File: src/rtl/fifo_write_arbiter_if.sv
// Write-port bundle between NUM_REQ requesters and the shared async-FIFO write side.
// The master side is the requester/FIFO environment; the slave side is the arbiter.
interface fifo_write_arbiter_if #(
    parameter int NUM_REQ    = 4,
    parameter int DATA_WIDTH = 8
);
    logic [NUM_REQ-1:0]            req;
    logic [NUM_REQ*DATA_WIDTH-1:0] req_data;
    logic                          full;
    logic                          w_en;
    logic [DATA_WIDTH-1:0]         w_data;
    logic [NUM_REQ-1:0]            req_ack;
    logic [NUM_REQ-1:0]            grant;
    logic                          busy;

    modport master (
        output req, req_data, full,
        input  w_en, w_data, req_ack, grant, busy
    );

    modport slave (
        input  req, req_data, full,
        output w_en, w_data, req_ack, grant, busy
    );
endinterface

File: src/rtl/fifo_write_arbiter.sv
// Round-robin arbiter sharing the async-FIFO write port between NUM_REQ requesters.
// One requester owns the port for a burst of up to MAX_BURST accepted beats;
// beats are throttled by the write-side full flag and acknowledged per requester.
module fifo_write_arbiter #(
    parameter int NUM_REQ    = 4,
    parameter int DATA_WIDTH = 8,
    parameter int MAX_BURST  = 4
) (
    input  logic                 w_clk,
    input  logic                 wrst,
    fifo_write_arbiter_if.slave  wif
);
    localparam int IDX_W = $clog2(NUM_REQ);
    localparam int CNT_W = $clog2(MAX_BURST + 1);
    // beat_cnt value at which the next accepted beat completes the burst
    localparam logic [CNT_W-1:0] BURST_LAST = CNT_W'(MAX_BURST - 1);

    typedef enum logic {
        IDLE  = 1'b0,
        GRANT = 1'b1
    } state_t;

    state_t               state_reg,      state_next;
    logic [NUM_REQ-1:0]   grant_reg,      grant_next;
    logic [IDX_W-1:0]     last_grant_reg, last_grant_next;
    logic [CNT_W-1:0]     beat_cnt_reg,   beat_cnt_next;

    logic [DATA_WIDTH-1:0] slice [NUM_REQ];
    logic                  pick_found;
    logic [IDX_W-1:0]      pick_idx;
    logic                  beat;

    // While in GRANT, last_grant_reg is the granted index
    assign beat = (state_reg == GRANT) && wif.req[last_grant_reg] && !wif.full && !wrst;

    // Unpack requester data and decode the per-requester accept strobe
    for (genvar gi = 0; gi < NUM_REQ; gi++) begin : g_req
        assign slice[gi]       = wif.req_data[gi*DATA_WIDTH +: DATA_WIDTH];
        assign wif.req_ack[gi] = beat && (last_grant_reg == IDX_W'(gi));
    end

    assign wif.w_en   = beat;
    assign wif.w_data = (state_reg == GRANT) ? slice[last_grant_reg] : '0;
    assign wif.grant  = grant_reg;
    assign wif.busy   = (state_reg == GRANT);

    // Rotating-priority pick: first set req after the last granted index
    always_comb begin
        int unsigned cand;
        logic [IDX_W-1:0] cand_idx;
        pick_found = 1'b0;
        pick_idx   = '0;
        cand       = 0;
        cand_idx   = '0;
        for (int k = 1; k <= NUM_REQ; k++) begin
            cand     = (int'(last_grant_reg) + k) % NUM_REQ;
            cand_idx = IDX_W'(cand);
            if (!pick_found && wif.req[cand_idx]) begin
                pick_found = 1'b1;
                pick_idx   = cand_idx;
            end
        end
    end

    // Next-state logic: arbitrate in IDLE, count beats and release in GRANT
    always_comb begin
        state_next      = state_reg;
        grant_next      = grant_reg;
        last_grant_next = last_grant_reg;
        beat_cnt_next   = beat_cnt_reg;
        case (state_reg)
            IDLE: begin
                if (pick_found) begin
                    state_next      = GRANT;
                    grant_next      = NUM_REQ'(1) << pick_idx;
                    last_grant_next = pick_idx;
                    beat_cnt_next   = '0;
                end
            end
            GRANT: begin
                // Requester withdrawal wins over full; no beat is taken that cycle
                if (!wif.req[last_grant_reg]) begin
                    state_next = IDLE;
                    grant_next = '0;
                end else if (beat) begin
                    beat_cnt_next = beat_cnt_reg + 1'b1;
                    if (beat_cnt_reg == BURST_LAST) begin
                        state_next = IDLE;
                        grant_next = '0;
                    end
                end
            end
            default: begin
                state_next = IDLE;
                grant_next = '0;
            end
        endcase
    end

    // State register; reset aborts any burst and gives requester 0 first priority
    always_ff @(posedge w_clk) begin
        if (wrst) begin
            state_reg      <= IDLE;
            grant_reg      <= '0;
            last_grant_reg <= IDX_W'(NUM_REQ - 1);
            beat_cnt_reg   <= '0;
        end else begin
            state_reg      <= state_next;
            grant_reg      <= grant_next;
            last_grant_reg <= last_grant_next;
            beat_cnt_reg   <= beat_cnt_next;
        end
    end
endmodule

File: src/flat_wrapper.sv
// flat-port wrapper written by rule: the top's interface ports become plain ports
module fifo_write_arbiter_flat 
#(
    parameter int NUM_REQ    = 4,
    parameter int DATA_WIDTH = 8,
    parameter int MAX_BURST  = 4
)
  (w_clk, wrst, wif_req, wif_req_data, wif_full, wif_w_en, wif_w_data, wif_req_ack, wif_grant, wif_busy);
  fifo_write_arbiter_if #(.NUM_REQ(NUM_REQ), .DATA_WIDTH(DATA_WIDTH)) wif_i ();
  input  logic w_clk;
  input  logic wrst;
  input wire logic [$bits(wif_i.req)-1:0] wif_req;
  input wire logic [$bits(wif_i.req_data)-1:0] wif_req_data;
  input wire logic [$bits(wif_i.full)-1:0] wif_full;
  output wire logic [$bits(wif_i.w_en)-1:0] wif_w_en;
  output wire logic [$bits(wif_i.w_data)-1:0] wif_w_data;
  output wire logic [$bits(wif_i.req_ack)-1:0] wif_req_ack;
  output wire logic [$bits(wif_i.grant)-1:0] wif_grant;
  output wire logic [$bits(wif_i.busy)-1:0] wif_busy;
  assign wif_i.req = wif_req;
  assign wif_i.req_data = wif_req_data;
  assign wif_i.full = wif_full;
  assign wif_w_en = wif_i.w_en;
  assign wif_w_data = wif_i.w_data;
  assign wif_req_ack = wif_i.req_ack;
  assign wif_grant = wif_i.grant;
  assign wif_busy = wif_i.busy;
  fifo_write_arbiter #(.NUM_REQ(NUM_REQ), .DATA_WIDTH(DATA_WIDTH), .MAX_BURST(MAX_BURST)) u_core (.w_clk(w_clk), .wrst(wrst), .wif(wif_i));
endmodule
File: config.mk
export PLATFORM = ihp-sg13g2
export DESIGN_NAME = fifo_write_arbiter_flat
export DESIGN_NICKNAME = d
export VERILOG_FILES = /design/src/rtl/fifo_write_arbiter_if.sv /design/src/rtl/fifo_write_arbiter.sv /design/src/flat_wrapper.sv
export SDC_FILE = /design/constraint.sdc
export NUM_CORES = 1
export LEC_CHECK = 0
export BUFFER_PORTS_ARGS = -buffer_cell sg13g2_buf_2
export CORE_AREA = 20 20 83 86
export CTS_CLUSTER_SIZE = 6
export DETAILED_ROUTE_END_ITERATION = 7
export DIE_AREA = 0 0 103 106
export PLACE_DENSITY_LB_ADDON = 0.25
export SLEW_MARGIN = 10
export SYNTH_ARGS = -nofsm -noshare
export SYNTH_HDL_FRONTEND = slang
export SYNTH_SLANG_ARGS = --single-unit
File: constraint.sdc
create_clock -name w_clk -period 1.2 [get_ports w_clk]
set_input_delay 0.06 -clock w_clk [delete_from_list [all_inputs] [get_ports w_clk]]
set_output_delay 0.06 -clock w_clk [all_outputs]
set_load 0.05 [all_outputs]
==> run metrics, run 1 <==
final RePlAce weighted congestion=0.615; WHS Path Cells=2; Initial DRT Pass Iterations=4; Worst R2R End=u_core.wif.grant[2]; # DRC=0; CP endpoint kind=primary output; CTS max path bufs=2; placed wire-length estimate=3.82 mm; share of layout cells above drive strength 1=39.2%; crit start category=register; total power=1.04 mW; final worst path period need=1.19 ns; Crit Path Class=reg2out; TNS Setup=0 ns; hold_ws=0.0649 ns; root buffer cell=buf_2; Port Buffers=56; Critical Path Sink=wif_req_ack[0]; via count=960; max-fanout violation count=0; post-layout util=62.0%; Die ar.=10900 um2; vias in the first global route=952; Critical Path RT=1.14 ns; Wirelength per Cell=25.3 um; Area after DPL=2190 um2; #FFs+latches synth=10; Well Taps=0; worst setup margin=0.00563 ns; register area=492 um2; wire length on Metal2=2.40 mm; CTS tree=built; VDD IR max=2250 uV; Crit Path Max Fanout=3; global-route wire length before repair=6.48 mm; reg-to-reg startpoint=u_core.last_grant_reg[0]; most frequent cells in the layout=buf_2 (55), buf_1 (12), a21oi_1 (10), tiehi (10); final wirelength=4.46 mm; sequential cell area fraction in the yosys report=29.7%; max-slew violation count=0; commonest non-fill, non-tap cell in the layout=buf_2; min-delay worst type=in2reg; largest net degree at the start of global routing=9; ant diodes=0; row cnt=16; CORE AREA=3770 um2; synthesized area per cell=16.7 um2; f_max=0.837 GHz; relative slew slack=92.2%; Final Skew=0.00510 ns; period utilisation layout=99.5%; Die H=106 um; Avg Vias per Cell=5.45; final global-route overflow total=0; status=finished, final reports clean; Area Overhead vs Synth=41.8%; Yosys cell types=27; IO Count=57; reg2reg path depth=7; area of the mapped netlist=1650 um2; Post-DRT Antenna Nets=0; Least-Margin Pin Slew=0.197 ns; Starting Density=43.8%; initial antenna violation count=0; Tot GR Track Use=5.52%; setup violators final=0; H-tree depth=1; post-place setup slack=0.106 ns; DR WL Metal3=1.95 mm; Fill cells=205; area of the multi-input gates=1020 um2; Final Hold Viols=0; Ys Warns=1; Leak=105 nW; DRT iter0 DRCs=35; Critical Path Start=u_core.last_grant_reg[0]; Syn Inst Count=99; Post-CTS Hold Buffers=0; Hold Startpoint=wrst; Placed Instances=169; Max Cap Violations=0; max reg flops=4; fin cells=176; clock slew at reported path FFs=0.06 ns; crit path DAT=1.13 ns; Metal4 WL=105 um; RSZ-0062 raised after global routing=true; Net count, final=217; clock net sink count=10; setup slack, reg-to-reg=0.08 ns; Power Dens Cells=443 nW/um2; CTS Buf Count=3; Die W=103 um; Design Area, Final=2340 um2; worst skew pair latency=0.16 ns
[synth_stat cells]
cell | n | area (um2)
buf_8 | 2 | 47.2
nor2b_1 | 3 | 27.2
tiehi | 1 | 7.26
buf_16 | 1 | 45.4
a21o_1 | 3 | 38.1
nor4_1 | 2 | 21.8
mux4_1 | 9 | 343
nand2_1 | 9 | 65.3
o21ai_1 | 8 | 72.6
mux2_1 | 1 | 18.1
buf_4 | 1 | 14.5
or2_1 | 2 | 18.1
nor3_1 | 4 | 36.3
nor2_2 | 2 | 21.8
nand3b_1 | 4 | 50.8
nor2b_2 | 1 | 12.7
nand2b_1 | 3 | 27.2
nand3_1 | 3 | 27.2
or4_1 | 2 | 29.0
dfrbpq_1 | 10 | 490
inv_2 | 1 | 7.26
a21oi_1 | 10 | 90.7
buf_1 | 2 | 14.5
and2_1 | 9 | 81.6
nand2_2 | 1 | 10.9
nor2_1 | 3 | 21.8
inv_1 | 2 | 10.9
[power breakdown]
part	total (mW)	internal, mW	switching, mW
Combinational	0.429	0.206	0.223
Clock	0.119	0.0498	0.0693
Sequential	0.488	0.475	0.0126
Total	1.04	0.731	0.305
[metal layers]
metal	share of wire, %	GRT usage (%)
Metal5	0	0
Metal4	2.4	0
Metal3	44	8.56
Metal2	54	14.4
[critical path, cell delays in order, from the launching register on]
cell and delay [ns]:
dfrbpq_2 0.20, mux4_1 0.21, nor2b_2 0.11, nand3b_1 0.09, buf_4 0.10, nor3_1 0.10
buf_4 0.16
[worst min-delay path by stage]
stage	to	slack [ns]
final	u_core.beat_cnt_reg[0]	0.06
after global routing	u_core.wif.busy	0.06
after CTS	u_core.beat_cnt_reg[0]	0.06
after detailed placement	u_core.beat_cnt_reg[0]	0.24
after global placement	u_core.beat_cnt_reg[0]	0.24
after floorplan	u_core.beat_cnt_reg[1]	0.22
[logic make-up (layout without fill, tap and decap cells)]
family | after synthesis | after routing | share of synthesized area, %
buffers and inverters | 9 | 77 | 8.46
flip-flops | 10 | 10 | 29.7
AO/OA/AOI/OAI | 21 | 21 | 12.2
other | 1 | 10 | 0.440
AND/OR/NAND/NOR | 48 | 48 | 27.4
multiplexers | 10 | 10 | 21.9
[area by class of cell]
type | instances | area share (%)
Multi-Input combinational cell | 79 | 43.6
Timing Repair Buffer | 71 | 30.2
Sequential cell | 10 | 21.0
Tie cell | 10 | 3.10
Clock buffer | 3 | 1.16
Inverter | 3 | 0.930
[what timing repair did]
| action | in CTS | in global routing |
|---|---|---|
| hold endpoints to repair | 0 | 0 |
| setup buffers | 4 | 0 |
| pin swaps | 1 | 1 |
| setup endpoints to repair | 10 | 12 |
| cloned | 0 | 0 |
| resized for setup | 10 | 4 |
(Power assumes the default switching activity.)
==> run 2: changes to the inputs <==
CELL_PAD_IN_SITES_DETAIL_PLACEMENT = 1   (was not set)
CELL_PAD_IN_SITES_GLOBAL_PLACEMENT = 1   (was not set)
CORE_AREA = not set   (was 20 20 83 86)
CORE_MARGIN = 20   (was not set)
CORE_UTILIZATION = 25   (was not set)
DIE_AREA = not set   (was 0 0 103 106)
==> run 2 against run 1 <==
The flow now finishes with violations (negative setup slack). Die area increased by 35%. Fmax decreased by 0.90%. Sequential cell count unchanged. Highest routed layer unchanged.
==> run metrics, run 2 (synthesized netlist as in run 1, its figures left out) <==
Crit Path Max Fanout=3; Well Taps=0; Leak=228 nW; Die W=121 um; max-slew violation count=0; Buf+Inv Stages, Crit Path=3; most frequent cells in the layout=buf_2 (53), buf_1 (14), a21oi_1 (10), tiehi (10); f_max=0.830 GHz; global-route wire length before repair=7.40 mm; Die H=121 um; row cnt=20; critical path depth=8; register area=492 um2; DRT iter0 DRCs=28; Power Dens Cells=462 nW/um2; final RePlAce weighted congestion=0.476; total power=1.11 mW; max-fanout violation count=0; DR WL Metal3=2.57 mm; final worst path period need=1.21 ns; initial antenna violation count=0; VDD IR max=2630 uV; CTS tree=built; Crit Path Class=reg2out; commonest non-fill, non-tap cell in the layout=buf_2; Int Power=0.784 mW; crit start category=register; failing checks=negative setup slack; Starting Density=27.1%; Die ar.=14700 um2; Net count, final=221; Design Area, Final=2400 um2; worst setup margin=-0.00526 ns; Area after DPL=2180 um2; Critical Path RT=1.14 ns; reg-to-reg startpoint=u_core.last_grant_reg[0]; relative slew slack=90.6%; period utilisation layout=100%; via count=975; Worst R2R End=u_core.wif.grant[2]; clock net sink count=10; area of the multi-input gates=1020 um2; clock slew at reported path FFs=0.04 ns; Sw Ratio=29.2%; Least-Margin Pin Slew=0.236 ns; crit-path cells=mux4_1 > nor2b_2 > nand3b_1 > buf_4 > inv_4 > nand2_2 > nor2_2 > buf_8; IO Count=57; CP peak stage delay=0.21 ns; Final Hold Viols=0; root buffer cell=buf_4; Post-DRT Antenna Nets=0; min-delay worst type=in2reg; CTS max path bufs=2; final global-route overflow total=0; CP endpoint kind=primary output; Wirelength per Cell=28.6 um; Clk network pwr share=15.4%; Post-CTS Hold Buffers=0; vias in the first global route=1085; Tot GR Track Use=4.61%; Critical Path Sink=wif_req_ack[3]; Fill cells=457; setup violators final=1; setup slack, reg-to-reg=0.03 ns; status=complete, but fails checks; combinational group share of total power=40.4%; Psw=0.323 mW; worst skew pair latency=0.17 ns; RSZ-0062 raised after global routing=true; Final Skew=0.00186 ns; CP max-delay cell=mux4_1; Max Cap Violations=0; H-tree depth=1; crit path DAT=1.15 ns; largest net degree at the start of global routing=9; reg2reg path depth=8; wire length on Metal2=2.55 mm; share of layout cells above drive strength 1=39.4%; Metal4 WL=25 um; Avg Vias per Cell=5.42; CORE AREA=6100 um2; final wirelength=5.15 mm; ant diodes=0; Area Overhead vs Synth=45.1%; CP top delay family=simple AND/OR/NAND/NOR gates; max reg flops=4; Initial DRT Pass Iterations=4; placed wire-length estimate=4.33 mm; Port Buffers=56; post-layout util=39.3%; # DRC=0; CTS Buf Count=3; Reg power frac=44.3%; Critical Path Start=u_core.last_grant_reg[0]
run 2: changes by cell type in the layout (fill, tap and decap cells not counted), sizes merged:
cell	delta
buf	+4
run 2: cell type report:
type	count	area share (%)
Inverter	3	0.909
Clock buffer	3	1.82
Multi-Input combinational cell	79	42.7
Tie cell	10	3.03
Timing Repair Buffer	75	31.1
Sequential cell	10	20.5
run 2: how the worst min path moves through the flow:
stage	start	to	depth (start not counted)
6_report	wrst	u_core.wif.busy	2
5_1_grt	wrst	u_core.wif.busy	2
4_1_cts	wrst	u_core.wif.busy	2
3_5_place_dp	wrst	u_core.wif.busy	2
3_3_place_gp	wrst	u_core.beat_cnt_reg[0]	2
2_1_floorplan	wif_full	u_core.beat_cnt_reg[1]	3
run 2: what timing repair did:
item                                    CTS  global route
setup buffers                             7             1
pin swaps                                 1             1
gates resized for setup                   9             8
endpoints found under the setup margin   13            10
run 2: power groups by stage:
stage	clock network (mW)	logic [mW]	registers [mW]
finish	0.170	0.447	0.491
global route	0.183	0.479	0.494
CTS	0.176	0.436	0.491
detailed placement	0	0.415	0.497
global placement	0	0.407	0.496
floorplan	0	0.296	0.515
run 2: metrics by stage:
step | setup TNS (ns) | cells | hold WS, ns | worst slack [ns]
floorplan | -0.453 | 108 | 0.221 | -0.159
global placement | 0 | 169 | 0.242 | 0.108
detailed placement | 0 | 169 | 0.246 | 0.0448
CTS | -0.0198 | 179 | 0.0647 | -0.0169
global route | -0.360 | 180 | 0.0777 | -0.0847
finish | -0.00526 | 180 | 0.0669 | -0.00526
run 2: per-layer routing:
layer,global-route usage (%),vias up,part of all wire [%]
Metal2,11.0,442,50
Metal5,0,-,0
Metal1,-,529,-
Metal3,7.83,4,50
Metal4,0,0,0.49
==> run 3: changes to the inputs <==
SKIP_LAST_GASP = 1   (was not set)
==> run 3 against run 2 <==
The flow still finishes with violations (negative setup slack). Clock power about the same. Non-clock buffer count did not move. Sequential power barely moved. Final cell count stayed put. Sequential cell count stayed put. Power shrank 0.83%. Setup slack gained 0.00076 ns. Wire length decreased by 0.70%. Critical path type unchanged. Critical endpoint unchanged.
==> run metrics, run 3 (synthesized netlist as in run 1, its figures left out) <==
Final Skew=0.00211 ns; Area after DPL=2180 um2; VDD IR max=2590 uV; post-layout util=39.0%; root buffer cell=buf_4; worst skew pair latency=0.17 ns; Initial DRT Pass Iterations=4; RSZ-0062 raised after global routing=true; Avg Vias per Cell=5.47; commonest non-fill, non-tap cell in the layout=buf_2; via count=984; reg-to-reg startpoint=u_core.last_grant_reg[0]; global-route wire length before repair=7.40 mm; CTS tree=built; Port Buffers=56; final worst path period need=1.20 ns; Worst R2R End=u_core.wif.grant[2]; worst setup margin=-0.00450 ns; CORE AREA=6100 um2; Final Hold Viols=0; setup violators final=1; H-tree depth=1; Wirelength per Cell=28.4 um; setup slack, reg-to-reg=0.01 ns; final wirelength=5.12 mm; placed wire-length estimate=4.33 mm; largest net degree at the start of global routing=9; max-fanout violation count=0; Crit Path Max Fanout=3; Critical Path RT=1.14 ns; clock net sink count=10; Die H=121 um; uppermost layer routed=Metal4; Tot GR Track Use=4.61%; CP peak stage delay=0.21 ns; Power Dens Cells=462 nW/um2; Least-Margin Pin Slew=0.236 ns; vias in the first global route=1085; Metal4 WL=84 um; crit start category=register; Leak=227 nW; Die W=121 um; # DRC=0; ant diodes=0; period utilisation layout=100%; Min-Delay Endpoint=u_core.wif.busy; row cnt=20; post-place setup slack=0.0448 ns; relative slew slack=90.6%; Well Taps=0; reg2reg path depth=8; status=complete, but fails checks; Max Cap Violations=0; Post-DRT Antenna Nets=0; CTS max path bufs=2; failing checks=negative setup slack; crit path DAT=1.14 ns; share of layout cells above drive strength 1=38.9%; Hold Startpoint=wrst; DR WL Metal3=2.57 mm; CP max-delay cell=mux4_1; CP endpoint kind=primary output; wire length on Metal2=2.46 mm; WHS Path Cells=2; final global-route overflow total=0; fin cells=180; Starting Density=27.1%; Area Overhead vs Synth=44.1%; CTS Buf Count=3; Design Area, Final=2380 um2; most frequent cells in the layout=buf_2 (53), buf_1 (15), a21oi_1 (10), tiehi (10); max reg flops=4; Net count, final=221; Post-CTS Hold Buffers=0; Die ar.=14700 um2; f_max=0.830 GHz; DRT iter0 DRCs=30; TNS Setup=-0.00450 ns; initial antenna violation count=0; final RePlAce weighted congestion=0.476; max-slew violation count=0; Crit Path Class=reg2out; clock slew at reported path FFs=0.04 ns; Fill cells=460; IO Count=57; Placed Instances=169; crit-path cells=mux4_1 > nor2b_2 > nand3b_1 > buf_4 > inv_4 > nand2_2 > nor2_2 > buf_8; min-delay worst type=in2reg
[run 3: how the worst max path moves through the flow]
stage | start | endpoint
detailed placement | u_core.last_grant_reg[0] | u_core.wif.grant[2]
floorplan | u_core.last_grant_reg[0] | wif_req_ack[0]
global route | u_core.last_grant_reg[0] | wif_req_ack[3]
global placement | u_core.last_grant_reg[0] | wif_req_ack[3]
CTS | u_core.last_grant_reg[0] | wif_req_ack[3]
finish | u_core.last_grant_reg[0] | wif_req_ack[3]
[run 3: critical path, delay by kind of cell, from the launching register on]
family	cells	cell delay, ns
flip-flops	1	0.20
AND/OR/NAND/NOR	4	0.34
multiplexers	1	0.21
buffers and inverters	3	0.23
[run 3: report_power, final]
group / internal, mW / switching, mW / total [mW]
Clock: 0.0918 / 0.0770 / 0.169
Sequential: 0.477 / 0.0130 / 0.490
Combinational: 0.208 / 0.230 / 0.439
Total: 0.778 / 0.321 / 1.10
[run 3: layer usage]
layer	up-vias	global-route usage, %
Metal1	528	-
Metal5	-	0
Metal4	0	0
Metal2	447	11.0
Metal3	9	7.83
[run 3: cell type report]
cell class | count | area (um2) | area share, %
multi-input combinational | 79 | 1020 | 42.9
timing repair buffer | 75 | 728 | 30.6
sequential | 10 | 492 | 20.7
tie | 10 | 72.6 | 3.05
clock buffer | 3 | 43.5 | 1.83
inverter | 3 | 21.8 | 0.915
[run 3: stage by stage]
stage / hold WS [ns] / power, mW
final: 0.0666 / 1.10
after global routing: 0.0777 / 1.15
after CTS: 0.0647 / 1.10
after detailed placement: 0.246 / 0.912
after global placement: 0.242 / 0.903
after floorplan: 0.221 / 0.811
[run 3: timing repair]
| action | 4_1_cts | 5_1_grt |
|---|---|---|
| setup buffers | 7 | 1 |
| endpoints found under the setup margin | 13 | 10 |
| resized for setup | 9 | 6 |
| pin swaps | 1 | 1 |
| hold endpoints to repair | 0 | 0 |
